This run uses the ASAP7 PDK with modified .lib files. The gates' delay, capacitance and power values were changed, so the results differ from those of the original ASAP7. The other PDK files (.lef, .gds, wire RC) are unchanged.

===== config.mk =====
export PLATFORM = asap7
export DESIGN_NAME = mem_lsu
export DESIGN_NICKNAME = d
export VERILOG_FILES = /design/src/rtl/mem_lsu_pkg.sv /design/src/rtl/mem_lsu_align.sv /design/src/rtl/mem_lsu.sv
export SDC_FILE = /design/constraint.sdc
export NUM_CORES = 1
export LEC_CHECK = 0
export BUFFER_PORTS_ARGS = -buffer_cell BUFx4_ASAP7_75t_R
export CAP_MARGIN = 0
export CORE_ASPECT_RATIO = 1.25
export CORE_UTILIZATION = 46
export CORNER = TC
export CTS_CLUSTER_SIZE = 20
export DETAILED_ROUTE_END_ITERATION = 8
export GPL_TIMING_DRIVEN = 0
export PLACE_DENSITY = 0.79
export SETUP_SLACK_MARGIN = 20.0
export SLEW_MARGIN = 20
export SYNTH_ARGS = -nofsm -noshare
export SYNTH_HDL_FRONTEND = slang
export SYNTH_SLANG_ARGS = --single-unit
export TC_NLDM_LIB_FILES = /design/modified/asap7sc7p5t_AO_RVT_TT_nldm_211120.lib /design/modified/asap7sc7p5t_INVBUF_RVT_TT_nldm_220122.lib /design/modified/asap7sc7p5t_OA_RVT_TT_nldm_211120.lib /design/modified/asap7sc7p5t_SIMPLE_RVT_TT_nldm_211120.lib /design/modified/asap7sc7p5t_SEQ_RVT_TT_nldm_220123.lib

===== constraint.sdc =====
# times in ps, capacitances in fF
create_clock -name clk -period 390 [get_ports clk]
set_clock_uncertainty 5 [all_clocks]
set_input_delay 78 -clock clk [delete_from_list [all_inputs] [get_ports clk]]
set_output_delay 78 -clock clk [all_outputs]
set_load 1 [all_outputs]

===== src/rtl/mem_lsu_pkg.sv =====
`default_nettype none
// ============================================================================
//  Module      : mem_lsu_pkg
//  Description : Shared definitions for the memory-stage load/store unit:
//                op-field layout, access sizes, FSM state encodings and the
//                address helpers used at op acceptance.
//  Revision    : 1.0 - initial release
// ============================================================================
package mem_lsu_pkg;

    localparam int REG_IDX_WIDTH = 5;

    // lsu_op = {is_store, is_unsigned, size[1:0]}
    localparam int LSU_OP_WIDTH = 4;
    localparam int LSU_ST_BIT   = 3;
    localparam int LSU_UNS_BIT  = 2;

    localparam logic [1:0] LSU_SIZE_B = 2'd0;
    localparam logic [1:0] LSU_SIZE_H = 2'd1;
    localparam logic [1:0] LSU_SIZE_W = 2'd2;

    localparam logic [1:0] LSU_IDLE = 2'd0;
    localparam logic [1:0] LSU_REQ  = 2'd1;
    localparam logic [1:0] LSU_WAIT = 2'd2;

    // Byte lane actually used by an access. Halfword and word accesses
    // drop the low address bits that would make them misaligned, so an
    // unaligned op executes on its naturally aligned container.
    function automatic logic [1:0] lsu_lane_offset(input logic [1:0] size,
                                                   input logic [1:0] addr_lo);
        logic [1:0] off;
        case (size)
            LSU_SIZE_B: off = addr_lo;
            LSU_SIZE_H: off = {addr_lo[1], 1'b0};
            default:    off = 2'b00;
        endcase
        return off;
    endfunction

    // True when the access is not naturally aligned for its size.
    // The reserved size encoding is treated like a word.
    function automatic logic lsu_misaligned(input logic [1:0] size,
                                            input logic [1:0] addr_lo);
        logic mis;
        case (size)
            LSU_SIZE_B: mis = 1'b0;
            LSU_SIZE_H: mis = addr_lo[0];
            default:    mis = |addr_lo;
        endcase
        return mis;
    endfunction

endpackage
`default_nettype wire


===== src/rtl/mem_lsu_align.sv =====
`default_nettype none
// ============================================================================
//  Module      : mem_lsu_align
//  Description : Combinational lane logic shared by the load/store paths.
//                Store side: replicates the low byte/half across all lanes
//                and generates byte strobes. Load side: picks the addressed
//                byte/half out of the read word and zero/sign extends it.
//  Ports       : size, is_unsigned, offset  - access descriptor (offset is
//                                             already size-aligned)
//                sdata -> wdata, wstrb      - store lane generation
//                rdata -> ldata             - load extract/extend
//  Revision    : 1.0 - initial release
// ============================================================================
module mem_lsu_align
    import mem_lsu_pkg::*;
#(
    parameter int XLEN = 32
) (
    input  logic [1:0]      size,
    input  logic            is_unsigned,
    input  logic [1:0]      offset,
    input  logic [XLEN-1:0] sdata,
    input  logic [XLEN-1:0] rdata,
    output logic [XLEN-1:0] wdata,
    output logic [3:0]      wstrb,
    output logic [XLEN-1:0] ldata
);

    logic [7:0]  byte_sel;
    logic [15:0] half_sel;

    assign byte_sel = rdata[{offset, 3'b000} +: 8];
    assign half_sel = rdata[{offset[1], 4'b0000} +: 16];

    always_comb begin
        wdata = sdata;
        wstrb = 4'hF;
        ldata = rdata;
        case (size)
            LSU_SIZE_B: begin
                wdata = {(XLEN/8){sdata[7:0]}};
                wstrb = 4'b0001 << offset;
                ldata = is_unsigned ? {{(XLEN-8){1'b0}}, byte_sel}
                                    : {{(XLEN-8){byte_sel[7]}}, byte_sel};
            end
            LSU_SIZE_H: begin
                wdata = {(XLEN/16){sdata[15:0]}};
                wstrb = 4'b0011 << offset;
                ldata = is_unsigned ? {{(XLEN-16){1'b0}}, half_sel}
                                    : {{(XLEN-16){half_sel[15]}}, half_sel};
            end
            default: begin
                wdata = sdata;
                wstrb = 4'hF;
                ldata = rdata;
            end
        endcase
    end

endmodule
`default_nettype wire


===== src/rtl/mem_lsu.sv =====
`default_nettype none
// ============================================================================
//  Module      : mem_lsu
//  Description : Memory-stage load/store unit. Accepts one op from ex_mem,
//                runs it on a req/gnt/rvalid data bus while stalling the
//                pipe, and presents the load result to mem_wb for exactly
//                one cycle (bubble otherwise). A bus response that does not
//                arrive within MAX_WAIT cycles of the grant raises a
//                one-cycle lsu_err_o and frees the pipe.
//  Options     : LSU_MISALIGN_EXC_EN - when defined, misaligned H/W ops are
//                rejected in the accept cycle with an lsu_err_o pulse;
//                otherwise their low address bits are forced to zero.
//  Ports       : clk, rst_n          - clock, async active-low reset
//                ex_mem_*            - op from the ex_mem register
//                lsu_stall_o         - hold ex_mem and earlier stages
//                lsu_err_o           - timeout / misalign pulse
//                dbus_*              - data bus master interface
//                mem_rd_*            - result fields captured by mem_wb
//  Revision    : 1.0 - initial release
// ============================================================================
module mem_lsu
    import mem_lsu_pkg::*;
#(
    parameter int XLEN     = 32,
    parameter int MAX_WAIT = 15
) (
    input  logic                     clk,
    input  logic                     rst_n,
    input  logic                     ex_mem_valid_i,
    input  logic [LSU_OP_WIDTH-1:0]  ex_mem_lsu_op_i,
    input  logic [XLEN-1:0]          ex_mem_addr_i,
    input  logic [XLEN-1:0]          ex_mem_sdata_i,
    input  logic [REG_IDX_WIDTH-1:0] ex_mem_rd_idx_i,
    input  logic                     ex_mem_rd_en_i,
    output logic                     lsu_stall_o,
    output logic                     lsu_err_o,
    output logic                     dbus_req_o,
    output logic                     dbus_we_o,
    output logic [XLEN-1:0]          dbus_addr_o,
    output logic [XLEN-1:0]          dbus_wdata_o,
    output logic [3:0]               dbus_wstrb_o,
    input  logic                     dbus_gnt_i,
    input  logic                     dbus_rvalid_i,
    input  logic [XLEN-1:0]          dbus_rdata_i,
    output logic [REG_IDX_WIDTH-1:0] mem_rd_idx_o,
    output logic                     mem_rd_en_o,
    output logic [XLEN-1:0]          mem_rd_wdata_o
);

    logic [1:0]               state;
    logic [1:0]               state_nxt;
    logic [7:0]               wait_cnt;

    logic [LSU_OP_WIDTH-1:0]  op_q;
    logic [XLEN-1:0]          addr_q;
    logic [XLEN-1:0]          sdata_q;
    logic [REG_IDX_WIDTH-1:0] rd_idx_q;
    logic                     rd_en_q;

    logic                     in_misalign;
    logic                     accept;
    logic                     timeout;
    logic                     load_wr;

    logic [XLEN-1:0]          st_wdata;
    logic [3:0]               st_wstrb;
    logic [XLEN-1:0]          ld_data;

`ifdef LSU_MISALIGN_EXC_EN
    assign in_misalign = lsu_misaligned(ex_mem_lsu_op_i[1:0], ex_mem_addr_i[1:0]);
`else
    assign in_misalign = 1'b0;
`endif

    assign accept  = (state == LSU_IDLE) && ex_mem_valid_i && !in_misalign;

    // Timeout fires in the MAX_WAIT-th WAIT cycle; an rvalid arriving in
    // that same cycle still wins and completes the op normally.
    assign timeout = (state == LSU_WAIT) && !dbus_rvalid_i &&
                     (wait_cnt == 8'(MAX_WAIT - 1));

    assign load_wr = rd_en_q && !op_q[LSU_ST_BIT];

    // ------------------------------------------------------------------
    // FSM: state register
    // ------------------------------------------------------------------
    always_ff @(posedge clk or negedge rst_n) begin
        if (!rst_n) begin
            state <= LSU_IDLE;
        end else begin
            state <= state_nxt;
        end
    end

    // ------------------------------------------------------------------
    // FSM: next state
    // ------------------------------------------------------------------
    always_comb begin
        state_nxt = state;
        case (state)
            LSU_IDLE: if (accept)                   state_nxt = LSU_REQ;
            LSU_REQ:  if (dbus_gnt_i)               state_nxt = LSU_WAIT;
            LSU_WAIT: if (dbus_rvalid_i || timeout) state_nxt = LSU_IDLE;
            default:                                state_nxt = LSU_IDLE;
        endcase
    end

    // ------------------------------------------------------------------
    // FSM: outputs
    // ------------------------------------------------------------------
    always_comb begin
        lsu_stall_o    = 1'b0;
        lsu_err_o      = 1'b0;
        dbus_req_o     = 1'b0;
        dbus_we_o      = 1'b0;
        dbus_addr_o    = '0;
        dbus_wdata_o   = '0;
        dbus_wstrb_o   = 4'h0;
        mem_rd_idx_o   = '0;
        mem_rd_en_o    = 1'b0;
        mem_rd_wdata_o = '0;
        case (state)
            LSU_IDLE: begin
                lsu_stall_o = ex_mem_valid_i;
`ifdef LSU_MISALIGN_EXC_EN
                if (ex_mem_valid_i && in_misalign) begin
                    lsu_stall_o = 1'b0;
                    lsu_err_o   = 1'b1;
                end
`endif
            end
            LSU_REQ: begin
                lsu_stall_o = 1'b1;
                dbus_req_o  = 1'b1;
                dbus_we_o   = op_q[LSU_ST_BIT];
                dbus_addr_o = {addr_q[XLEN-1:2], 2'b00};
                if (op_q[LSU_ST_BIT]) begin
                    dbus_wdata_o = st_wdata;
                    dbus_wstrb_o = st_wstrb;
                end
            end
            LSU_WAIT: begin
                if (dbus_rvalid_i) begin
                    lsu_stall_o = 1'b0;
                    if (load_wr) begin
                        mem_rd_en_o    = 1'b1;
                        mem_rd_idx_o   = rd_idx_q;
                        mem_rd_wdata_o = ld_data;
                    end
                end else if (timeout) begin
                    lsu_err_o   = 1'b1;
                    lsu_stall_o = 1'b0;
                end else begin
                    lsu_stall_o = 1'b1;
                end
            end
            default: ;
        endcase
    end

    // ------------------------------------------------------------------
    // Response wait counter, counts cycles spent in WAIT
    // ------------------------------------------------------------------
    always_ff @(posedge clk or negedge rst_n) begin
        if (!rst_n) begin
            wait_cnt <= 8'd0;
        end else if (state != LSU_WAIT) begin
            wait_cnt <= 8'd0;
        end else begin
            wait_cnt <= wait_cnt + 8'd1;
        end
    end

    // ------------------------------------------------------------------
    // Latched op. The stored address already carries the lane offset the
    // access will use, so REQ and WAIT never look at ex_mem again.
    // ------------------------------------------------------------------
    always_ff @(posedge clk or negedge rst_n) begin
        if (!rst_n) begin
            op_q     <= '0;
            addr_q   <= '0;
            sdata_q  <= '0;
            rd_idx_q <= '0;
            rd_en_q  <= 1'b0;
        end else if (accept) begin
            op_q     <= ex_mem_lsu_op_i;
            addr_q   <= {ex_mem_addr_i[XLEN-1:2],
                         lsu_lane_offset(ex_mem_lsu_op_i[1:0], ex_mem_addr_i[1:0])};
            sdata_q  <= ex_mem_sdata_i;
            rd_idx_q <= ex_mem_rd_idx_i;
            rd_en_q  <= ex_mem_rd_en_i;
        end
    end

    mem_lsu_align #(
        .XLEN (XLEN)
    ) u_align (
        .size        (op_q[1:0]),
        .is_unsigned (op_q[LSU_UNS_BIT]),
        .offset      (addr_q[1:0]),
        .sdata       (sdata_q),
        .rdata       (dbus_rdata_i),
        .wdata       (st_wdata),
        .wstrb       (st_wstrb),
        .ldata       (ld_data)
    );

endmodule
`default_nettype wire


===== asap7_excerpts/config.mk =====
# Excerpt of asap7/config.mk
# A value set with ?= is a default, which the design's own settings replace.
export DONT_USE_CELLS          = *x1p*_ASAP7* *xp*_ASAP7*
export DONT_USE_CELLS          += SDF* ICG*
export IO_PLACER_H             ?= M4
export IO_PLACER_V             ?= M5
export PLACE_DENSITY ?= 0.60
export MIN_ROUTING_LAYER       ?= M2
export MIN_CLK_ROUTING_LAYER   ?= M4
export MAX_ROUTING_LAYER       ?= M7

===== asap7_excerpts/tech.lef =====
# Excerpt of asap7/lef/asap7_tech_1x_201209.lef
LAYER M1
  TYPE ROUTING ;
  DIRECTION VERTICAL ;
  PITCH 0.036 ;
  WIDTH 0.018 ;
END M1
LAYER M2
  TYPE ROUTING ;
  DIRECTION HORIZONTAL ;
  WIDTH 0.018 ;
  PITCH 0.045 0.036 ;
END M2
LAYER M3
  TYPE ROUTING ;
  DIRECTION VERTICAL ;
  PITCH 0.036 ;
  WIDTH 0.018 ;
END M3
LAYER M4
  TYPE ROUTING ;
  DIRECTION HORIZONTAL ;
  PITCH 0.048 ;
  WIDTH 0.024 ;
END M4
LAYER M5
  TYPE ROUTING ;
  DIRECTION VERTICAL ;
  PITCH 0.048 ;
  WIDTH 0.024 ;
END M5
LAYER M6
  TYPE ROUTING ;
  DIRECTION HORIZONTAL ;
  PITCH 0.064 ;
  WIDTH 0.032 ;
END M6
LAYER M7
  TYPE ROUTING ;
  DIRECTION VERTICAL ;
  PITCH 0.064 ;
  WIDTH 0.032 ;
  TYPE ROUTING ;
  DIRECTION VERTICAL ;
END M7
# Excerpt of asap7/lef/asap7sc7p5t_28_R_1x_220121a.lef
SITE asap7sc7p5t
  CLASS CORE ;
  SIZE 0.054 BY 0.270 ;
END asap7sc7p5t

===== asap7_excerpts/setRC.tcl =====
# Excerpt of asap7/setRC.tcl
# Resistance in kohm and capacitance in fF, per um of wire. Final timing uses extracted values instead.
set_layer_rc -layer M2 -resistance 4.62311E-02 -capacitance 1.84542E-01
set_layer_rc -layer M3 -resistance 3.63251E-02 -capacitance 1.53955E-01
set_layer_rc -layer M4 -resistance 2.03083E-02 -capacitance 1.89434E-01
set_layer_rc -layer M5 -resistance 1.93005E-02 -capacitance 1.71593E-01
set_layer_rc -layer M6 -resistance 1.18619E-02 -capacitance 1.76146E-01
set_layer_rc -layer M7 -resistance 1.25311E-02 -capacitance 1.47030E-01
set_wire_rc -signal -resistance 3.23151E-02 -capacitance 1.73323E-01
set_wire_rc -clock -resistance 5.13971E-02 -capacitance 1.44549E-01

===== asap7_excerpts/modified/cells.lib =====
/* Modified .lib (not the original ASAP7 values) */
/* Excerpt of the modified library that the flow read. Cells: for some kinds of gate, the type with
   the most total area after synthesis (run 1). Some cells of the worst setup path after synthesis
   (run 1) are included. Delay tables are given for some arcs of that path, cut to the rows and
   columns near its slews and loads. Where several tables fit an arc's edges, the slowest sets its
   delay; tables that set no delay on this path are left out. The other tables are samples, cut to
   their first index points. Units and nominal conditions, the same in each file, are given once.
   Other cells, attributes and tables are omitted. */
/* /design/modified/asap7sc7p5t_AO_RVT_TT_nldm_211120.lib (modified) */
library (asap7sc7p5t_AO_RVT_TT_nldm_211120) {
  delay_model : table_lookup;
  capacitive_load_unit (1,ff);
  leakage_power_unit : "1pW";
  time_unit : "1ps";
  voltage_unit : "1V";
  nom_voltage : 0.7;
  lu_table_template (delay_template_7x7_x1) {
    variable_1 : input_net_transition;
    variable_2 : total_output_net_capacitance;
  }
  power_lut_template (power_template_7x7_x1) {
    variable_1 : input_transition_time;
    variable_2 : total_output_net_capacitance;
  }
  cell (AO21x1_ASAP7_75t_R) {
    area : 0.08748;
    leakage_power () {
      value : 120.12;
    }
    pin (Y) {
      direction : output;
      function : "(A1 * A2) + (B)";
      internal_power () {
        related_pin : "B";
        when : "(!A1 * !A2)";
        rise_power (power_template_7x7_x1) {
          index_1 ("5, 10");
          index_2 ("0.72, 1.44, 2.88");
          values ( \
            "0.0889434, 0.0925109, 0.0954316", \
            "0.0852826, 0.0886486, 0.0916766" \
          );
        }
      }
    }
    pin (A1) {
      direction : input;
      capacitance : 0.550465;
      rise_capacitance : 0.550465;
      fall_capacitance : 0.542004;
    }
    pin (A2) {
      direction : input;
      capacitance : 0.56432;
      rise_capacitance : 0.56432;
      fall_capacitance : 0.563914;
    }
    pin (B) {
      direction : input;
      capacitance : 0.56503;
      rise_capacitance : 0.558865;
      fall_capacitance : 0.56503;
    }
  }
  cell (AO32x1_ASAP7_75t_R) {
    area : 0.11664;
    pin (Y) {
      direction : output;
      function : "(A1 * A2 * A3) + (B1 * B2)";
      timing () {
        related_pin : "B2";
        timing_sense : positive_unate;
        timing_type : combinational;
        when : "(A1 * A2 * !A3 * B1)";
        cell_fall (delay_template_7x7_x1) {
          index_1 ("40, 80, 160");
          index_2 ("0.72, 1.44");
          values ( \
            "51.9299, 56.3844", \
            "65.6444, 70.3026", \
            "84.7509, 89.7893" \
          );
        }
      }
    }
    pin (A1) {
      direction : input;
      capacitance : 0.497375;
      rise_capacitance : 0.493526;
      fall_capacitance : 0.497375;
    }
    pin (A2) {
      direction : input;
      capacitance : 0.412703;
      rise_capacitance : 0.412703;
      fall_capacitance : 0.40905;
    }
    pin (A3) {
      direction : input;
      capacitance : 0.460674;
      rise_capacitance : 0.460674;
      fall_capacitance : 0.45644;
    }
    pin (B1) {
      direction : input;
      capacitance : 0.43862;
      rise_capacitance : 0.43862;
      fall_capacitance : 0.438607;
    }
    pin (B2) {
      direction : input;
      capacitance : 0.397122;
      rise_capacitance : 0.397122;
      fall_capacitance : 0.391519;
    }
  }
}
/* /design/modified/asap7sc7p5t_INVBUF_RVT_TT_nldm_220122.lib (modified) */
library (asap7sc7p5t_INVBUF_RVT_TT_nldm_211120) {
  lu_table_template (delay_template_7x7_x1) {
    variable_1 : input_net_transition;
    variable_2 : total_output_net_capacitance;
  }
  cell (BUFx2_ASAP7_75t_R) {
    area : 0.0729;
    leakage_power () {
      value : 135.062;
    }
    pin (Y) {
      direction : output;
      function : "A";
      timing () {
        related_pin : "A";
        timing_sense : positive_unate;
        timing_type : combinational;
        cell_rise (delay_template_7x7_x1) {
          index_1 ("5, 10");
          index_2 ("1.44, 2.88, 5.76");
          values ( \
            "17.9961, 21.5194, 27.8686", \
            "19.8851, 23.3345, 29.7999" \
          );
        }
      }
    }
    pin (A) {
      direction : input;
      capacitance : 0.796076;
      rise_capacitance : 0.796076;
      fall_capacitance : 0.796003;
    }
  }
  cell (INVx1_ASAP7_75t_R) {
    area : 0.04374;
    leakage_power () {
      value : 36.3227;
    }
    pin (Y) {
      direction : output;
      function : "!A";
      timing () {
        related_pin : "A";
        timing_sense : negative_unate;
        timing_type : combinational;
        cell_rise (delay_template_7x7_x1) {
          index_1 ("5, 10");
          index_2 ("0.72, 1.44");
          values ( \
            "12.9854, 18.5015", \
            "16.3548, 21.8379" \
          );
        }
      }
    }
    pin (A) {
      direction : input;
      capacitance : 0.929892;
      rise_capacitance : 0.929892;
      fall_capacitance : 0.92947;
    }
  }
}
/* /design/modified/asap7sc7p5t_OA_RVT_TT_nldm_211120.lib (modified) */
library (asap7sc7p5t_OA_RVT_TT_nldm_211120) {
  lu_table_template (delay_template_7x7_x1) {
    variable_1 : input_net_transition;
    variable_2 : total_output_net_capacitance;
  }
  cell (OA21x2_ASAP7_75t_R) {
    area : 0.10206;
    pin (Y) {
      direction : output;
      function : "(A1 * B) + (A2 * B)";
      timing () {
        related_pin : "A2";
        timing_sense : positive_unate;
        timing_type : combinational;
        cell_fall (delay_template_7x7_x1) {
          index_1 ("10, 20");
          index_2 ("1.44, 2.88");
          values ( \
            "29.1308, 33.1497", \
            "32.7855, 36.8029" \
          );
        }
      }
    }
    pin (A1) {
      direction : input;
      capacitance : 0.704449;
      rise_capacitance : 0.694874;
      fall_capacitance : 0.704449;
    }
    pin (A2) {
      direction : input;
      capacitance : 0.742812;
      rise_capacitance : 0.741583;
      fall_capacitance : 0.742812;
    }
    pin (B) {
      direction : input;
      capacitance : 0.727271;
      rise_capacitance : 0.727271;
      fall_capacitance : 0.717691;
    }
  }
  cell (OA31x2_ASAP7_75t_R) {
    area : 0.2187;
    leakage_power () {
      value : 254.192;
    }
    pin (Y) {
      direction : output;
      function : "(A1 * B1) + (A2 * B1) + (A3 * B1)";
    }
    pin (A1) {
      direction : input;
      capacitance : 1.11983;
      rise_capacitance : 1.09927;
      fall_capacitance : 1.11983;
    }
    pin (A2) {
      direction : input;
      capacitance : 1.12562;
      rise_capacitance : 1.10712;
      fall_capacitance : 1.12562;
    }
    pin (A3) {
      direction : input;
      capacitance : 1.35082;
      rise_capacitance : 1.35082;
      fall_capacitance : 1.34896;
    }
    pin (B1) {
      direction : input;
      capacitance : 0.637286;
      rise_capacitance : 0.637286;
      fall_capacitance : 0.627442;
    }
  }
}
/* /design/modified/asap7sc7p5t_SIMPLE_RVT_TT_nldm_211120.lib (modified) */
library (asap7sc7p5t_SIMPLE_RVT_TT_nldm_211120) {
  lu_table_template (delay_template_7x7_x1) {
    variable_1 : input_net_transition;
    variable_2 : total_output_net_capacitance;
  }
  power_lut_template (power_template_7x7_x1) {
    variable_1 : input_transition_time;
    variable_2 : total_output_net_capacitance;
  }
  cell (AND2x2_ASAP7_75t_R) {
    area : 0.08748;
    leakage_power () {
      value : 149.786;
    }
    pin (Y) {
      direction : output;
      function : "(A * B)";
      timing () {
        related_pin : "A";
        timing_sense : positive_unate;
        timing_type : combinational;
        cell_rise (delay_template_7x7_x1) {
          index_1 ("5, 10, 20");
          index_2 ("1.44, 2.88");
          values ( \
            "23.5459, 27.8878", \
            "25.0136, 29.3424", \
            "27.811, 32.1323" \
          );
        }
      }
    }
    pin (A) {
      direction : input;
      capacitance : 0.623491;
      rise_capacitance : 0.623491;
      fall_capacitance : 0.606433;
    }
    pin (B) {
      direction : input;
      capacitance : 0.678955;
      rise_capacitance : 0.678572;
      fall_capacitance : 0.678955;
    }
  }
  cell (NAND2x1_ASAP7_75t_R) {
    area : 0.08748;
    leakage_power () {
      value : 58.3907;
    }
    pin (Y) {
      direction : output;
      function : "(!A) + (!B)";
    }
    pin (A) {
      direction : input;
      capacitance : 1.12881;
      rise_capacitance : 1.12881;
      fall_capacitance : 1.08753;
    }
    pin (B) {
      direction : input;
      capacitance : 1.12898;
      rise_capacitance : 1.12728;
      fall_capacitance : 1.12898;
    }
  }
  cell (NAND2x2_ASAP7_75t_R) {
    area : 0.1458;
    pin (Y) {
      direction : output;
      function : "(!A) + (!B)";
      timing () {
        related_pin : "A";
        timing_sense : negative_unate;
        timing_type : combinational;
        cell_rise (delay_template_7x7_x1) {
          index_1 ("40, 80, 160, 320");
          index_2 ("5.76, 11.52");
          values ( \
            "59.0384, 80.4426", \
            "80.6772, 107.304", \
            "111.125, 148.176", \
            "155.145, 204.982" \
          );
        }
      }
    }
    pin (A) {
      direction : input;
      capacitance : 2.19114;
      rise_capacitance : 2.19114;
      fall_capacitance : 2.1062;
    }
    pin (B) {
      direction : input;
      capacitance : 2.32505;
      rise_capacitance : 2.32348;
      fall_capacitance : 2.32505;
    }
  }
  cell (NOR2x1_ASAP7_75t_R) {
    area : 0.08748;
    leakage_power () {
      value : 94.3722;
    }
    pin (Y) {
      direction : output;
      function : "(!A * !B)";
      internal_power () {
        related_pin : "B";
        rise_power (power_template_7x7_x1) {
          index_1 ("5, 10, 20");
          index_2 ("0.72, 1.44, 2.88");
          values ( \
            "0.159657, 0.162786, 0.165034", \
            "0.154595, 0.15941, 0.160745", \
            "0.151119, 0.153685, 0.156535" \
          );
        }
      }
    }
    pin (A) {
      direction : input;
      capacitance : 1.13154;
      rise_capacitance : 1.08903;
      fall_capacitance : 1.13154;
    }
    pin (B) {
      direction : input;
      capacitance : 1.14941;
      rise_capacitance : 1.14941;
      fall_capacitance : 1.14662;
    }
  }
  cell (NOR2x2_ASAP7_75t_R) {
    area : 0.1458;
    pin (Y) {
      direction : output;
      function : "(!A * !B)";
      timing () {
        related_pin : "B";
        timing_sense : negative_unate;
        timing_type : combinational;
        cell_fall (delay_template_7x7_x1) {
          index_1 ("40, 80, 160, 320");
          index_2 ("2.88, 5.76");
          values ( \
            "34.745, 46.3633", \
            "46.014, 62.0995", \
            "61.6912, 83.5893", \
            "83.273, 112.594" \
          );
        }
      }
    }
    pin (A) {
      direction : input;
      capacitance : 2.18179;
      rise_capacitance : 2.10478;
      fall_capacitance : 2.18179;
    }
    pin (B) {
      direction : input;
      capacitance : 2.31744;
      rise_capacitance : 2.31744;
      fall_capacitance : 2.30918;
    }
  }
  cell (OR2x2_ASAP7_75t_R) {
    area : 0.08748;
    leakage_power () {
      value : 135.167;
    }
    pin (Y) {
      direction : output;
      function : "(A) + (B)";
      timing () {
        related_pin : "A";
        timing_sense : positive_unate;
        timing_type : combinational;
        cell_rise (delay_template_7x7_x1) {
          index_1 ("5, 10");
          index_2 ("1.44, 2.88");
          values ( \
            "24.1102, 28.5065", \
            "26.4091, 30.8262" \
          );
        }
      }
    }
    pin (A) {
      direction : input;
      capacitance : 0.694202;
      rise_capacitance : 0.678777;
      fall_capacitance : 0.694202;
    }
    pin (B) {
      direction : input;
      capacitance : 0.713447;
      rise_capacitance : 0.713447;
      fall_capacitance : 0.711796;
    }
  }
  cell (TIEHIx1_ASAP7_75t_R) {
    area : 0.04374;
    leakage_power () {
      value : 0.885601;
    }
    pin (H) {
      direction : output;
      function : "1";
    }
  }
  cell (XOR2x2_ASAP7_75t_R) {
    area : 0.16038;
    leakage_power () {
      value : 212.973;
    }
    pin (Y) {
      direction : output;
      function : "(A * !B) + (!A * B)";
      timing () {
        related_pin : "A";
        timing_sense : positive_unate;
        timing_type : combinational;
        when : "!B";
        cell_rise (delay_template_7x7_x1) {
          index_1 ("5, 10, 20");
          index_2 ("1.44, 2.88, 5.76");
          values ( \
            "24.1892, 28.2916, 35.3224", \
            "25.4559, 29.5555, 36.5862", \
            "27.8047, 31.8852, 38.8913" \
          );
        }
      }
    }
    pin (A) {
      direction : input;
      capacitance : 1.11421;
      rise_capacitance : 1.01537;
      fall_capacitance : 1.11421;
    }
    pin (B) {
      direction : input;
      capacitance : 1.17616;
      rise_capacitance : 1.17616;
      fall_capacitance : 1.16685;
    }
  }
}
/* /design/modified/asap7sc7p5t_SEQ_RVT_TT_nldm_220123.lib (modified) */
library (asap7sc7p5t_SEQ_RVT_TT_nldm_220123) {
  lu_table_template (delay_template_7x7) {
    variable_1 : input_net_transition;
    variable_2 : total_output_net_capacitance;
  }
  power_lut_template (passive_power_template_7x1) {
    variable_1 : input_transition_time;
  }
  cell (DFFASRHQNx1_ASAP7_75t_R) {
    area : 0.37908;
    leakage_power () {
      value : 274.127;
    }
    pin (QN) {
      direction : output;
      function : "IQN";
      timing () {
        related_pin : "CLK";
        timing_sense : non_unate;
        timing_type : rising_edge;
        cell_fall (delay_template_7x7) {
          index_1 ("5, 10");
          index_2 ("5.76, 11.52");
          values ( \
            "106.452, 134.983", \
            "108.734, 137.272" \
          );
        }
      }
    }
    pin (CLK) {
      direction : input;
      capacitance : 0.564737;
      rise_capacitance : 0.564737;
      fall_capacitance : 0.562537;
      internal_power () {
        when : "(!D * !RESETN * !SETN * !QN)";
        rise_power (passive_power_template_7x1) {
          index_1 ("5, 10");
          values ( \
            "0.178899, 0.176952" \
          );
        }
      }
    }
    pin (D) {
      direction : input;
      capacitance : 0.685248;
      rise_capacitance : 0.685248;
      fall_capacitance : 0.681681;
    }
    pin (RESETN) {
      direction : input;
      capacitance : 0.902544;
      rise_capacitance : 0.902544;
      fall_capacitance : 0.899535;
    }
    pin (SETN) {
      direction : input;
      capacitance : 1.31693;
      rise_capacitance : 1.31423;
      fall_capacitance : 1.31693;
    }
    ff (IQN,IQNN) {
      clear : "!SETN";
      clocked_on : "CLK";
      next_state : "!D";
      preset : "!RESETN";
    }
  }
}

Results with the modified .lib:
Word level (Yosys, flattened, before mapping)
Cells that the tools add are included.

$add $sub $neg: 1. Eq/ne operators: 9. Shift-type cells: 4. Mux-type cells: 33. Reductions and logical operators: 11.

Operator list (number): $mux 32 (8); $pmux 32 s2 (2); $shiftx 32x6->16 (1); $shiftx 32x6->8 (1); $mux 5 (3); $mux 1 (10); $add 8x1->8 const B (1); $eq 8x4->1 const B (1); $mux 4 (2); $mux 8 (1); $pmux 4 s2 (1); $eq 2x1->1 const B (3); $logic_not 2->1 (3); $mux 2 (3); $pmux 2 s3 (1); $logic_and 1x1->1 (4); $ne 2x1->1 const B (2); $ne 2x2->1 const B (2); $pmux 2 s2 (1); $shl 1x2->4 const A (1); $shl 2x2->4 const A (1); $pmux 1 s3 (1); $reduce_and 3->1 (1); $eq 2x2->1 const B (1); other kinds (2) (3).

Register bits: 84. Input port bits: 111. Word-level logic and storage cells: 65.

Longest topological paths before layout
Gate-level depths: netlist (run 1).

Word-level depth: 6. Mapped depth: 7.

Modules after synthesis
From an unflattened synthesis (run 1), not the netlist that was laid out.

Cells, all modules: 653. Area total of the unflattened synthesis: 81.065 um^2.

By module, submodules not included: mem_lsu (instances 1, cells each 449, area each 62.650 um^2, sequential area each 31.843 um^2); mem_lsu_align (instances 1, cells each 204, area each 18.415 um^2, sequential area each 0.000 um^2).

Worst setup path after synthesis (run 1)
Ideal clock, no wire load.

Path kind: register to output. Start: reg op_q[0]. End: out mem_rd_wdata_o[0]. Data arrival time: 357.3 ps. Data required time: 307.0 ps. Slack: -50.3 ps. Stages on the path, launching flop included: 5. Buffers on the path: 0. Cells stage by stage: DFFASRHQNx1 > NAND2x2 > NOR2x2 > AO32x1 > OA21x2.

Longest elaborated chain between the ends: 5. Elaborated cells between the ends (all ways): 6.

Ends and longest elaborated chain: from (decl) (RTL line mem_lsu.sv:54) `logic [LSU_OP_WIDTH-1:0] op_q;`; from (signal assigned) (RTL line mem_lsu.sv:186) `op_q <= ex_mem_lsu_op_i;`; $eq 2x1->1 / $logic_not 2->1 (equally long branches) (RTL line mem_lsu_align.sv:39) `case (size)`; $pmux 32 s2 (*) (RTL line mem_lsu_align.sv:39); $mux 32 (*) (RTL line mem_lsu.sv:145) `if (load_wr) begin`; $mux 32 (*) (RTL line mem_lsu.sv:143) `if (dbus_rvalid_i) begin`; $mux 32 (*) (RTL line mem_lsu.sv:122) `case (state)`; to (decl) (RTL line mem_lsu.sv:47) `output logic [XLEN-1:0] mem_rd_wdata_o`.

Every way passes the cells marked *; elsewhere a longest branch is shown, timed or not.

Final worst setup path (run 1)
Start: reg op_q[3]. End: out mem_rd_wdata_o[29].

Longest elaborated chain between the ends: 5.

Ends and longest elaborated chain: $logic_not 1->1 (RTL line mem_lsu.sv:82) `assign load_wr = rd_en_q && !op_q[LSU_ST_BIT];`; $logic_and 1x1->1 (RTL line mem_lsu.sv:82); $mux 32 (RTL line mem_lsu.sv:145); $mux 32 (RTL line mem_lsu.sv:143); $mux 32 (RTL line mem_lsu.sv:122).

Every way passes these cells.

Use of the excerpt's cells after synthesis (run 1)
Instances and area: DFFASRHQNx1 (number 84, total area 31.843 um^2); AO21x1 (number 85, total area 7.436 um^2); NOR2x1 (number 80, total area 6.998 um^2); AND2x2 (number 69, total area 6.036 um^2); OA31x2 (number 16, total area 3.499 um^2); NAND2x1 (number 33, total area 2.887 um^2); OA21x2 (number 27, total area 2.756 um^2); BUFx2 (number 35, total area 2.552 um^2); INVx1 (number 24, total area 1.050 um^2); OR2x2 (number 10, total area 0.875 um^2); AO32x1 (number 7, total area 0.816 um^2); XOR2x2 (number 2, total area 0.321 um^2); NAND2x2 (number 1, total area 0.146 um^2); NOR2x2 (number 1, total area 0.146 um^2); TIEHIx1 (number 1, total area 0.044 um^2); other types (19) (number 106, total area 11.999 um^2); all cells (number 581, total area 79.403 um^2).

Cell delays on the worst setup path before layout (run 1)
Ideal clock, no wire load.

Path kind: register to output. Launch clock arrival: 0.0 ps.

Arc by arc: DFFASRHQNx1 (arc CLK->QN, edges rise->fall, input transition 0.0 ps, load 6.75 fF, cell delay 109.1 ps); NAND2x2 (arc A->Y, edges fall->rise, input transition 82.6 ps, load 9.88 fF, cell delay 100.9 ps); NOR2x2 (arc B->Y, edges rise->fall, input transition 118.8 ps, load 3.21 fF, cell delay 55.8 ps); AO32x1 (arc B2->Y, edges fall->fall, input transition 66.0 ps, load 0.74 fF, cell delay 61.0 ps); OA21x2 (arc A2->Y, edges fall->fall, input transition 17.1 ps, load 1.00 fF, cell delay 30.5 ps).

Data arrival time: 357.3 ps. Data required time: 307.0 ps. Slack: -50.3 ps.

Results with the modified .lib:
==> summary.txt, run 1 <==
Power and ir drop
  – Total power consumption of the routed design: 1.95 mW
  – Static power due to leakage: 124 nW
  – VDD IR max: 0.00431 V
  – Power Density: 15,500 nW/um^2

Global routing
  – GRT overflow: 0
  – Global routing usage summed across all routing layers: 12.5%
  – Vias in the first global route: approximately 7,000
  – Pin count of the biggest net entering global routing: 85
  – First-pass GRT wire length: 3.64 mm

Die
  – Die X-Extent: around 14 um
  – Starting density of the core: 46.5%
  – Die area: 229 um^2
  – Chip height: 16.7 um
  – I/O pin cnt: approximately 220
  – Area inside the core boundary: about 170 um^2
  – Site row count: between 50 and 60

Worst hold path
  – Endpoint with the worst hold slack: state[0]$_DFFE_PN0P_
  – Worst min path class: in2reg
  – Start point of the worst hold path: dbus_gnt_i
  – Hold path cells: 2

Worst setup path
  – Critical path cell sequence: INVx1 > OR5x1 > BUFx6f > INVx8 > BUFx6f > OA31x2 > BUFx4f
  – Data required time at the worst endpoint: roughly 310 ps
  – Endpoint of the worst-slack reg-to-reg timing path: sdata_q[13]$_DFFE_PN0P_
  – Reg2Reg Depth: 10
  – Critical-path top delay cell: DFFASRHQNx1_ASAP7_75t_R
  – Worst reg2reg setup slack: -11 ps
  – Setup CP Type: reg2out
  – Crit path arrival time: 430 ps
  – Nature of the critical path startpoint: register
  – Capturing element type of the critical path: output pin
  – Crit Path Max Fanout: 8
  – Most common cell type on the critical path: BUFx6f_ASAP7_75t_R
  – Largest incremental delay on the critical path: slightly above 90 ps
  – Launching point of the worst reg2reg path: state[0]$_DFFE_PN0P_

Clock network
  – Clock latency reported for the late side of the worst-skew pair: 76 ps
  – Number of buffers added by the clock tree synthesis step: 9
  – Clock sinks: 84
  – CTS tree: done
  – CTS Root Buffer Type: BUFx4_ASAP7_75t_R
  – Register clock-pin slew on the reported worst setup and hold paths: 34 ps
  – Buffers from clock root to sink, at most: 2
  – Total number of H-tree levels: 3

Yosys
  – Count of state elements after synthesis: 84
  – Primary FF master, synth: DFFASRHQNx1_ASAP7_75t_R
  – Avg Cell Area, Syn: ~0.14 um^2
  – Fraction of the yosys area taken by sequential cells: 40.1%
  – Dominant cells by area after synthesis: DFFASRHQNx1_ASAP7_75t_R 40%, AO21x1_ASAP7_75t_R 9.4%, NOR2x1_ASAP7_75t_R 8.8%
  – Count of cell types in the netlist: 34
  – Number of warning messages in the yosys log: 1
  – Post-synthesis instance area: just under 80 um^2
  – Cell taking the most area after synthesis: DFFASRHQNx1_ASAP7_75t_R
  – Number of instances in the synthesized netlist: 581
  – Async S/R FF share, synth: 100%
  – Area share of the largest cell type after synthesis: 40.1%

Routing
  – Via density per instance: ~6.7
  – Final Routed Wirelength: 2.41 mm
  – # DRC: 0
  – Number of iterations in the first detailed-routing pass: 3
  – Average wire length per cell after detail routing: 2.25 um
  – Detail Route Antenna Nets: 0
  – Detailed-route via count: around 7,200
  – Number of DRC markers in iteration 0: 164

Timing
  – Max-slew violation total from the final report: 0
  – Share of the cycle needed by the critical path after routing: 131%
  – Worst-margin pin slew: 87.0 ps
  – Relative slew slack: 72.8%
  – Total of endpoints with negative setup slack in the final report: 118
  – PnR worst setup slack: -123 ps
  – Number of hold violations in the final report: 0
  – Min Clock Period, post-route: 513 ps
  – Achievable clock frequency: roughly 2 GHz
  – RSZ-0062 raised after global routing: yes

Job
  – Number of max-cap violations: 0

Cells and area
  – Sequential standard cell area: roughly 32 um^2
  – Filler Cells Inserted: 807
  – Share of cells above drive strength 1: 58.1%
  – Number of non-filler instances in the completed layout: about 1,100
  – Relative area change from synthesis to final layout: 58.6%
  – Area occupied by multi-input gates: 45.0 um^2
  – Diode insertion count for antenna repair: 0
  – Post-route design area: 126 um^2
  – Final core utilization: 73.7%
  – Fin nets: 1,072

Placement
  – Placed cell count: 991
  – Detailed-placement wirelength estimate: 1.78 mm
  – Pre-CTS WS: -111 ps
  – Number of port buffers: between 200 and 250
  – Cell area reported after detailed placement: 111 um^2
  – Routability Congestion: 0.585

Run status
  – Violated checks: setup timing
  – Result of the run: finished, violations left
## cells in the mapped netlist (2+ instances only)
master                   count
AOI211x1_ASAP7_75t_R         8
AND3x1_ASAP7_75t_R          12
AO22x1_ASAP7_75t_R           2
AOI21x1_ASAP7_75t_R          2
AND4x1_ASAP7_75t_R          14
OR3x1_ASAP7_75t_R            5
OR5x1_ASAP7_75t_R            2
BUFx6f_ASAP7_75t_R           5
XOR2x2_ASAP7_75t_R           2
BUFx4f_ASAP7_75t_R           3
OA31x2_ASAP7_75t_R          16
AO32x1_ASAP7_75t_R           7
AO221x1_ASAP7_75t_R          9
OA211x2_ASAP7_75t_R         24
BUFx3_ASAP7_75t_R            8
OAI21x1_ASAP7_75t_R          3
OA21x2_ASAP7_75t_R          27
INVx1_ASAP7_75t_R           24
BUFx2_ASAP7_75t_R           35
OR2x2_ASAP7_75t_R           10
AND2x2_ASAP7_75t_R          69
INVx2_ASAP7_75t_R            4
NOR2x1_ASAP7_75t_R          80
DFFASRHQNx1_ASAP7_75t_R     84
NAND2x1_ASAP7_75t_R         33
AO21x1_ASAP7_75t_R          85
## cell type report
cell class	count	share of cell area (%)
tie cells	86	2.99
flip-flops and latches	84	25.3
multi-input cells	413	35.7
plain buffers	51	4.98
well taps	108	2.50
clock inverters	6	0.371
clock buffers	10	0.984
inverters	31	1.41
repair buffers	285	25.8
## routing by layer
metal,GRT usage [%],wire length (um),part of all wire [%],vias up
M1,-,-,-,2654
M2,24.6,769,32,3846
M3,26.6,1240,52,589
M4,5.42,283,12,113
M5,4.32,116,4.8,0
M6,0,0,0,0
M7,0,0,0,-
## worst max-delay path: cells and delay by family, from the launching register on
family	cells	cell delay, ps
DFF	1	92
buffers and inverters	5	143
AOI/OAI and AO/OA	1	36
and+or+nand+nor	1	78
## cell families after synthesis
group	share of synthesized area, %
other cells	0.110
flops	40.1
xor+xnor	0.404
compound gates	26.3
simple gates	25.6
buf+inv	7.49
## stage by stage
stage	setup TNS (ps)	hold WS (ps)
floorplan	-2378	45.1
global route	-12444	0.643
CTS	-10641	3.84
detailed placement	-8503	94.3
finish	-11038	6.81
global placement	-8148	93.7
## worst max path at each step
stage	start	to	slack (ps)
after floorplan	op_q[0]$_DFFE_PN0P_	mem_rd_wdata_o[0]	-46
after global placement	op_q[0]$_DFFE_PN0P_	mem_rd_wdata_o[2]	-107
after detailed placement	op_q[0]$_DFFE_PN0P_	mem_rd_wdata_o[3]	-111
after CTS	op_q[3]$_DFFE_PN0P_	mem_rd_wdata_o[19]	-118
after global routing	op_q[3]$_DFFE_PN0P_	mem_rd_wdata_o[29]	-134
final	op_q[3]$_DFFE_PN0P_	mem_rd_wdata_o[29]	-123
## flip-flops by register name, summed over array words and instances, names as in the netlist
signal / count
wait_cnt: 8
sdata_q: 32
rd_idx_q: 5
rd_en_q: 1
state: 2
op_q: 4
addr_q: 32
## where the power goes
group          switching (mW)  total (mW)  internal [mW]
registers               0.145       0.416          0.271
logic                   0.658        1.35          0.687
clock network           0.116       0.188         0.0725
## cells in the final DEF, fill, tap and decap left out, types with 3 or more instances in the layout
| cell type | instances |
|---|---|
| AND3x1_ASAP7_75t_R | 12 |
| BUFx2_ASAP7_75t_R | 13 |
| AO221x1_ASAP7_75t_R | 9 |
| AO32x1_ASAP7_75t_R | 7 |
| OAI21x1_ASAP7_75t_R | 3 |
| DFFASRHQNx1_ASAP7_75t_R | 84 |
| INVx2_ASAP7_75t_R | 5 |
| AND2x4_ASAP7_75t_R | 11 |
| AND2x2_ASAP7_75t_R | 58 |
| BUFx4_ASAP7_75t_R | 130 |
| AO21x1_ASAP7_75t_R | 85 |
| AND4x1_ASAP7_75t_R | 14 |
| NAND2x1_ASAP7_75t_R | 20 |
| NAND2x2_ASAP7_75t_R | 14 |
| OA31x2_ASAP7_75t_R | 16 |
| BUFx6f_ASAP7_75t_R | 53 |
| BUFx4f_ASAP7_75t_R | 81 |
| TIEHIx1_ASAP7_75t_R | 84 |
| NOR2x1_ASAP7_75t_R | 46 |
| INVx5_ASAP7_75t_R | 3 |
| INVx3_ASAP7_75t_R | 3 |
| BUFx12f_ASAP7_75t_R | 8 |
| AOI211x1_ASAP7_75t_R | 8 |
| NOR2x2_ASAP7_75t_R | 35 |
| BUFx3_ASAP7_75t_R | 47 |
| INVx1_ASAP7_75t_R | 22 |
| OA21x2_ASAP7_75t_R | 27 |
| BUFx5_ASAP7_75t_R | 11 |
| OR3x1_ASAP7_75t_R | 3 |
| OA211x2_ASAP7_75t_R | 24 |
| OR2x2_ASAP7_75t_R | 10 |
## timing repair
| item | 4_1_cts | 5_1_grt |
|---|---|---|
| gates cloned | 12 | 4 |
| pin swaps | 15 | 25 |
| setup buffers | 39 | 13 |
| resized for setup | 155 | 94 |
| endpoints found under the setup margin | 170 | 160 |
| hold buffers | 0 | 1 |
| endpoints found under the hold margin | 0 | 23 |
Power figures use the tool's default switching activity.
==> run 2: changes to the inputs <==
Settings changed: CELL_PAD_IN_SITES_DETAIL_PLACEMENT set to 1, CELL_PAD_IN_SITES_GLOBAL_PLACEMENT set to 2, CORE_UTILIZATION 46 to 29, PLACE_DENSITY 0.79 to 0.8.
Results with the modified .lib:
==> summary.txt, run 2 (same netlist as run 1, synthesis figures left out) <==
Worst setup path
  – Nature of the critical path startpoint: register (unchanged)
  – Worst reg2reg setup slack: 24 ps (was -11 ps)
  – Setup CP Type: reg2out (unchanged)
  – Crit path arrival time: 438 ps (was 430 ps)
  – Worst path bufs/invs: 4 (was 5)
  – Critical-path top delay cell: DFFASRHQNx1_ASAP7_75t_R (unchanged)
  – Capturing element type of the critical path: output pin (unchanged)
  – Source of the critical timing path: addr_q[1]$_DFFE_PN0P_ (was op_q[3]$_DFFE_PN0P_)
  – Endpoint of the worst setup timing path: mem_rd_wdata_o[24] (was mem_rd_wdata_o[29])
  – Endpoint of the worst-slack reg-to-reg timing path: addr_q[0]$_DFFE_PN0P_ (was sdata_q[13]$_DFFE_PN0P_)
  – Reg2Reg Depth: 8 (was 10)
  – Crit Path Max Fanout: 6 (was 8)
  – Largest incremental delay on the critical path: 105 ps (was 92 ps)
  – Kind of cell with the highest combined delay on the critical path: buffers and inverters (unchanged)
  – Critical path cell sequence: BUFx3 > AND2x4 > AO21x1 > AO22x1 > BUFx5 > BUFx6f > OA31x2 > BUFx4f (was INVx1 > OR5x1 > BUFx6f > INVx8 > BUFx6f > OA31x2 > BUFx4f)
  – Number of stages on the worst setup path: 8 (was 7)
  – Launching point of the worst reg2reg path: state[0]$_DFFE_PN0P_ (unchanged)
  – Data required time at the worst endpoint: 307 ps (about the same)

Worst hold path
  – Worst min path class: in2async (was in2reg)

Clock network
  – CTS tree: done (unchanged)
  – Clock sinks: 84 (unchanged)
  – Register clock-pin slew on the reported worst setup and hold paths: 33 ps (was 34 ps)
  – Buffers from clock root to sink, at most: 2 (unchanged)
  – Number of buffers added by the clock tree synthesis step: 9 (unchanged)
  – Total number of H-tree levels: 3 (unchanged)
  – CTS Root Buffer Type: BUFx4_ASAP7_75t_R (unchanged)
  – Clock latency reported for the late side of the worst-skew pair: 76 ps (about the same)

Die
  – Site row count: 68 (was 54)
  – Die X-Extent: 16.8 um (was 13.8 um)
  – Die area: 344 um^2 (was 229 um^2)
  – Area inside the core boundary: 271 um^2 (was 171 um^2)
  – Starting density of the core: 29.3% (was 46.5%)
  – I/O pin cnt: 221 (unchanged)
  – Chip height: 20.5 um (was 16.7 um)

Global routing
  – Pin count of the biggest net entering global routing: 85 (unchanged)
  – First-pass GRT wire length: 3.98 mm (was 3.64 mm)
  – GRT overflow: 0 (unchanged)
  – Vias in the first global route: 7,060 (was 6,869)
  – Global routing usage summed across all routing layers: 9.46% (was 12.5%)

Run status
  – Result of the run: finished, violations left (unchanged)
  – Violated checks: setup timing (unchanged)

Timing
  – Relative slew slack: 62.8% (was 72.8%)
  – Achievable clock frequency: 1.92 GHz (was 1.95 GHz)
  – Min Clock Period, post-route: 521 ps (was 513 ps)
  – Max-slew violation total from the final report: 0 (unchanged)
  – RSZ-0062 raised after global routing: yes (unchanged)
  – PnR worst setup slack: -131 ps (was -123 ps)
  – Number of hold violations in the final report: 0 (unchanged)
  – Total of endpoints with negative setup slack in the final report: 108 (was 118)
  – Worst-margin pin slew: 119 ps (was 87.0 ps)
  – Smallest hold slack: 11.4 ps (was 6.81 ps)
  – Share of the cycle needed by the critical path after routing: 134% (was 131%)

Power and ir drop
  – Part of the total power dissipated in the clock network: 9.5% (was 9.6%)
  – Total power consumption of the routed design: 1.98 mW (was 1.95 mW)
  – Switching share of total power: 46.6% (was 47.1%)
  – Power share of the sequential group: 20.9% (was 21.3%)
  – Design internal power: 1.06 mW (was 1.03 mW)
  – VDD IR max: 0.00428 V (was 0.00431 V)
  – Static power due to leakage: 127 nW (was 124 nW)
  – Net Sw Power: 924 uW (was 919 uW)
  – Power Density: 15,500 nW/um^2 (about the same)
  – Combinational cell fraction of total power: 69.7% (was 69.0%)

Routing
  – Number of DRC markers in iteration 0: 112 (was 164)
  – Number of iterations in the first detailed-routing pass: 4 (was 3)
  – Average wire length per cell after detail routing: 2.47 um (was 2.25 um)
  – Final Routed Wirelength: 2.74 mm (was 2.41 mm)
  – Via density per instance: 6.38 (was 6.71)
  – Detailed-route via count: 7,073 (was 7,202)
  – Detail Route Antenna Nets: 0 (unchanged)
  – # DRC: 0 (unchanged)

Cells and area
  – Final core utilization: 47.2% (was 73.7%)
  – Largest registers: addr_q x32, sdata_q x32, wait_cnt x8 (unchanged)
  – Share of cells above drive strength 1: 58.0% (was 58.1%)
  – Diode insertion count for antenna repair: 0 (unchanged)
  – Leading cell type in the layout, fill and taps excluded: BUFx4_ASAP7_75t_R (unchanged)
  – Number of non-filler instances in the completed layout: 1,108 (was 1,074)
  – Relative area change from synthesis to final layout: 61.0% (was 58.6%)
  – Fin nets: 1,078 (was 1,072)
  – Top library cells by usage in the layout, fill and taps aside: 128 x BUFx4_ASAP7_75t_R, 85 x AO21x1_ASAP7_75t_R, 84 x DFFASRHQNx1_ASAP7_75t_R, 84 x TIEHIx1_ASAP7_75t_R, 75 x BUFx4f_ASAP7_75t_R (was 130 x BUFx4_ASAP7_75t_R, 85 x AO21x1_ASAP7_75t_R, 84 x DFFASRHQNx1_ASAP7_75t_R, 84 x TIEHIx1_ASAP7_75t_R, 81 x BUFx4f_ASAP7_75t_R)

Placement
  – Detailed-placement wirelength estimate: 2.00 mm (was 1.78 mm)
  – Number of port buffers: 218 (unchanged)
  – Routability Congestion: 0.570 (was 0.585)
  – Placed cell count: 1,019 (was 991)

Job
  – Number of max-cap violations: 0 (unchanged)
-- run 2: worst min path at each step --
stage	end	slack (ps)	depth (start not counted)
floorplan	addr_q[0]$_DFFE_PN0P_	45	0
global placement	state[0]$_DFFE_PN0P_	94	2
detailed placement	state[0]$_DFFE_PN0P_	94	2
CTS	state[0]$_DFFE_PN0P_	2	2
global route	addr_q[11]$_DFFE_PN0P_	9	2
finish	addr_q[11]$_DFFE_PN0P_	11	2
-- run 2: through the flow --
stage | TNS, ps | cell area (um^2) | worst slack, ps
after floorplan | -2378 | 85.7 | -46.5
after global placement | -8523 | 112 | -119
after CTS | -10605 | 125 | -134
after detailed placement | -8574 | 112 | -118
final | -11312 | 128 | -131
after global routing | -13006 | 128 | -150
-- run 2: timing repair --
action | in CTS | in global routing
pin swaps | 50 | 25
gates cloned | 14 | 3
endpoints found under the setup margin | 170 | 151
setup buffers | 42 | 11
gates resized for setup | 243 | 31
endpoints found under the hold margin | 0 | 17
hold buffers | 0 | 2
-- run 2: power groups by stage --
stage	registers, mW	logic (mW)	clock network, mW
after floorplan	0.408	0.723	0
after global placement	0.425	0.996	0
after detailed placement	0.426	1.00	0
after CTS	0.414	1.33	0.189
after global routing	0.423	1.43	0.197
final	0.414	1.38	0.188
-- run 2: per-layer routing --
| layer | part of all wire [%] | track usage, % | wire length [um] | up-vias |
|---|---|---|---|---|
| M1 | - | - | - | 2666 |
| M2 | 35 | 18.1 | 966 | 3875 |
| M3 | 49 | 19.9 | 1340 | 430 |
| M4 | 11 | 4.70 | 291 | 102 |
| M5 | 5.0 | 3.31 | 138 | 0 |
| M6 | 0 | 0 | 0 | 0 |
| M7 | 0 | 0 | 0 | - |
-- run 2: final cells by class --
class	count	area (um^2)
Buffer	50	6.25
Clock buffer	12	1.44
Clock inverter	4	0.248
Fill cell	1787	143
Inverter	31	1.76
Multi-Input combinational cell	413	44.9
Sequential cell	84	31.8
Tap cell	136	3.97
Tie cell	86	3.76
Timing Repair Buffer	292	33.7
==> run 3: changes to the inputs <==
Settings changed: CORE_UTILIZATION 29 to 28, GPL_ROUTABILITY_DRIVEN set to 0, PLACE_DENSITY 0.8 to 0.79, SYNTH_HIERARCHICAL set to 1, SYNTH_MINIMUM_KEEP_SIZE set to 0.
Results with the modified .lib:
==> summary.txt, run 3 <==
Routing
  – Detailed-route via count: 7,150 (was 7,073)
  – # DRC: 0 (unchanged)
  – Detail Route Antenna Nets: 0 (unchanged)
  – Final Routed Wirelength: 2.66 mm (was 2.74 mm)
  – Number of iterations in the first detailed-routing pass: 4 (unchanged)
  – Via density per instance: 6.02 (was 6.38)
  – Average wire length per cell after detail routing: 2.24 um (was 2.47 um)
  – Number of DRC markers in iteration 0: 149 (was 112)

Power and ir drop
  – VDD IR max: 0.00391 V (was 0.00428 V)
  – Power Density: 16,000 nW/um^2 (was 15,500 nW/um^2)
  – Net Sw Power: 944 uW (was 924 uW)
  – Combinational cell fraction of total power: 74.3% (was 69.7%)
  – Power share of the sequential group: 17.4% (was 20.9%)
  – Design internal power: 1.19 mW (was 1.06 mW)
  – Part of the total power dissipated in the clock network: 8.3% (was 9.5%)
  – Total power consumption of the routed design: 2.13 mW (was 1.98 mW)
  – Switching share of total power: 44.2% (was 46.6%)
  – Static power due to leakage: 139 nW (was 127 nW)

Yosys
  – Primary FF master, synth: DFFASRHQNx1_ASAP7_75t_R (unchanged)
  – Number of instances in the synthesized netlist: 653 (was 581)
  – Dominant cells by area after synthesis: DFFASRHQNx1_ASAP7_75t_R 39%, AO21x1_ASAP7_75t_R 16%, AND2x2_ASAP7_75t_R 15% (was DFFASRHQNx1_ASAP7_75t_R 40%, AO21x1_ASAP7_75t_R 9.4%, NOR2x1_ASAP7_75t_R 8.8%)
  – Post-synthesis instance area: 81.1 um^2 (was 79.4 um^2)
  – Async S/R FF share, synth: 100% (unchanged)
  – Count leader, synth: AO21x1_ASAP7_75t_R (unchanged)
  – Most used standard cells in the synthesized netlist: 147 x AO21x1_ASAP7_75t_R, 143 x AND2x2_ASAP7_75t_R, 84 x DFFASRHQNx1_ASAP7_75t_R, 73 x NOR2x1_ASAP7_75t_R, 50 x INVx1_ASAP7_75t_R (was 85 x AO21x1_ASAP7_75t_R, 84 x DFFASRHQNx1_ASAP7_75t_R, 80 x NOR2x1_ASAP7_75t_R, 69 x AND2x2_ASAP7_75t_R, 35 x BUFx2_ASAP7_75t_R)
  – Number of warning messages in the yosys log: 33 (was 1)
  – Avg Cell Area, Syn: 0.124 um^2 (was 0.137 um^2)
  – Area share of the largest cell type after synthesis: 39.3% (was 40.1%)
  – Fraction of the yosys area taken by sequential cells: 39.3% (was 40.1%)
  – Cell taking the most area after synthesis: DFFASRHQNx1_ASAP7_75t_R (unchanged)
  – Count of cell types in the netlist: 34 (unchanged)
  – Count of state elements after synthesis: 84 (unchanged)

Global routing
  – First-pass GRT wire length: 4.00 mm (was 3.98 mm)
  – Global routing usage summed across all routing layers: 8.94% (was 9.46%)
  – GRT overflow: 0 (unchanged)
  – Pin count of the biggest net entering global routing: 85 (unchanged)
  – Vias in the first global route: 7,210 (was 7,060)

Worst setup path
  – Reg2Reg Depth: 8 (unchanged)
  – Kind of cell with the highest combined delay on the critical path: compound AO/OA/AOI/OAI gates (was buffers and inverters)
  – Critical path cell sequence: INVx2 > BUFx6f > AND2x4 > AO21x2 > AO32x2 > BUFx6f > AO221x1 > AND2x2 > BUFx4f (was BUFx3 > AND2x4 > AO21x1 > AO22x1 > BUFx5 > BUFx6f > OA31x2 > BUFx4f)
  – Largest incremental delay on the critical path: 87 ps (was 105 ps)
  – Data required time at the worst endpoint: 307 ps (about the same)
  – Crit path arrival time: 498 ps (was 438 ps)
  – Critical-path top delay cell: DFFASRHQNx1_ASAP7_75t_R (unchanged)
  – Most common cell type on the critical path: BUFx6f_ASAP7_75t_R
  – Worst path bufs/invs: 4 (unchanged)
  – Number of stages on the worst setup path: 9 (was 8)
  – Crit Path Max Fanout: 6 (unchanged)
  – Capturing element type of the critical path: output pin (unchanged)
  – Nature of the critical path startpoint: register (unchanged)
  – Setup CP Type: reg2out (unchanged)

Timing
  – RSZ-0062 raised after global routing: yes (unchanged)
  – Final total negative setup slack: -13,273 ps (was -11,312 ps)
  – Number of hold violations in the final report: 0 (unchanged)
  – PnR worst setup slack: -191 ps (was -131 ps)
  – Worst-margin pin slew: 95.4 ps (was 119 ps)
  – Relative slew slack: 70.2% (was 62.8%)
  – Share of the cycle needed by the critical path after routing: 149% (was 134%)
  – Min Clock Period, post-route: 581 ps (was 521 ps)
  – Max-slew violation total from the final report: 0 (unchanged)
  – Achievable clock frequency: 1.72 GHz (was 1.92 GHz)
  – Total of endpoints with negative setup slack in the final report: 108 (unchanged)

Cells and area
  – Leading cell type in the layout, fill and taps excluded: AO21x1_ASAP7_75t_R (was BUFx4_ASAP7_75t_R)
  – Largest registers: addr_q x32, sdata_q x32, wait_cnt x8 (unchanged)
  – Share of cells above drive strength 1: 57.9% (was 58.0%)
  – Relative area change from synthesis to final layout: 64.5% (was 61.0%)
  – Top library cells by usage in the layout, fill and taps aside: 146 x AO21x1_ASAP7_75t_R, 120 x BUFx4_ASAP7_75t_R, 114 x AND2x2_ASAP7_75t_R, 87 x BUFx4f_ASAP7_75t_R (was 128 x BUFx4_ASAP7_75t_R, 85 x AO21x1_ASAP7_75t_R, 84 x DFFASRHQNx1_ASAP7_75t_R, 84 x TIEHIx1_ASAP7_75t_R, 75 x BUFx4f_ASAP7_75t_R)
  – Fin nets: 1,153 (was 1,078)
  – Diode insertion count for antenna repair: 0 (unchanged)
  – Filler Cells Inserted: 1,886 (was 1,787)
  – Number of non-filler instances in the completed layout: 1,187 (was 1,108)
  – Final core utilization: 46.5% (was 47.2%)

Clock network
  – Number of buffers added by the clock tree synthesis step: 9 (unchanged)
  – Buffers from clock root to sink, at most: 2 (unchanged)
  – Total number of H-tree levels: 3 (unchanged)
  – CTS Root Buffer Type: BUFx4_ASAP7_75t_R (unchanged)
  – CTS tree: done (unchanged)
  – Register clock-pin slew on the reported worst setup and hold paths: 29 ps (was 33 ps)
  – Clock latency reported for the late side of the worst-skew pair: 77 ps (was 76 ps)
  – Clock sinks: 84 (unchanged)

Die
  – Site row count: 70 (was 68)
  – Chip height: 21.0 um (was 20.5 um)
  – Area inside the core boundary: 287 um^2 (was 271 um^2)
  – Die area: 362 um^2 (was 344 um^2)
  – Starting density of the core: 28.3% (was 29.3%)
  – I/O pin cnt: 221 (unchanged)
  – Die X-Extent: 17.2 um (was 16.8 um)

Placement
  – Placed cell count: 1,095 (was 1,019)
  – Pre-CTS WS: -147 ps (was -118 ps)
  – Number of port buffers: 218 (unchanged)
  – Detailed-placement wirelength estimate: 2.00 mm (about the same)

Worst hold path
  – Worst min path class: in2async (unchanged)

Run status
  – Violated checks: setup timing (unchanged)
  – Result of the run: finished, violations left (unchanged)

Job
  – Number of max-cap violations: 0 (unchanged)
==> run 3: cell count changes after synthesis, moves of 16 or more <==
cell / change
AND2x2_ASAP7_75t_R: +74
AO21x1_ASAP7_75t_R: +62
INVx1_ASAP7_75t_R: +26
NAND2x1_ASAP7_75t_R: -27
OA211x2_ASAP7_75t_R: -23
OA31x2_ASAP7_75t_R: -16
==> run 3: worst register-to-register path, stage by stage (launching register included) <==
cell and delay (ps):
DFFASRHQNx1_ASAP7_75t_R 81, BUFx3_ASAP7_75t_R 30, BUFx3_ASAP7_75t_R 24, BUFx6f_ASAP7_75t_R 21, AND3x4_ASAP7_75t_R 40, BUFx4f_ASAP7_75t_R 35
BUFx3_ASAP7_75t_R 40, AND2x2_ASAP7_75t_R 34, AO21x1_ASAP7_75t_R 22
==> run 3: cell type report <==
type | instances | area (um^2) | share of cell area [%]
Multi-Input combinational cell | 458 | 46.1 | 34.6
Sequential cell | 84 | 31.8 | 23.9
Tap cell | 140 | 4.08 | 3.06
Buffer | 53 | 7.35 | 5.51
Clock buffer | 12 | 1.34 | 1.01
Clock inverter | 4 | 0.262 | 0.197
Inverter | 54 | 2.84 | 2.13
Tie cell | 86 | 3.76 | 2.82
Timing Repair Buffer | 296 | 35.8 | 26.9
==> run 3: through the flow <==
step / hold WS [ps] / instance area (um^2)
3_5_place_dp: 82.6 / 115
4_1_cts: 0.727 / 129
2_1_floorplan: 45.1 / 88.6
3_3_place_gp: 81.2 / 115
5_1_grt: 3.62 / 133
6_report: 8.59 / 133
==> run 3: final timing paths <==
check,from,slack [ps],end
setup / recovery,addr_q[1]$_DFFE_PN0P_,-191,mem_rd_wdata_o[15]
hold / removal,rst_n,9,sdata_q[21]$_DFFE_PN0P_
setup reg to reg,state[0]$_DFFE_PN0P_,33,sdata_q[3]$_DFFE_PN0P_
hold reg to reg,addr_q[0]$_DFFE_PN0P_,98,addr_q[0]$_DFFE_PN0P_
max in group asynchronous,rst_n,240,rd_idx_q[2]$_DFFE_PN0P_
min in group clk,ex_mem_addr_i[27],21,addr_q[27]$_DFFE_PN0P_
==> run 3: timing repair <==
action | CTS | global route
cloned | 14 | 1
setup buffers | 42 | 19
resized for setup | 254 | 49
pin swaps | 58 | 37
endpoints found under the hold margin | 0 | 19
hold buffers | 0 | 2
setup endpoints to repair | 168 | 166
==> run 3: logic make-up (layout without fill, tap and decap cells) <==
family | Yosys count | in the layout | share of synthesized area (%)
AOI/OAI and AO/OA | 187 | 187 | 21.9
xor gates and xnor gates | 2 | 2 | 0.396
buffers and inverters | 109 | 419 | 8.81
DFF | 84 | 84 | 39.3
other | 2 | 86 | 0.108
and+or+nand+nor | 269 | 269 | 29.6
==> run 3: metal layers <==
metal  up-vias  track usage [%]  share of wire, %  wire, um
M6           0                0                 0         0
M3         398             18.2                49      1290
M2        3805             17.5                35       939
M7           -                0                 0         0
M4         143             4.36               9.7       257
M1        2804                -                 -         -
M5           0             3.76               6.3       168
==> run 3: power groups by stage <==
stage / logic (mW) / registers (mW) / clock network, mW
6_report: 1.59 / 0.371 / 0.177
5_1_grt: 1.65 / 0.378 / 0.188
4_1_cts: 1.51 / 0.372 / 0.181
3_5_place_dp: 1.13 / 0.388 / 0
3_3_place_gp: 1.13 / 0.386 / 0
2_1_floorplan: 0.853 / 0.380 / 0
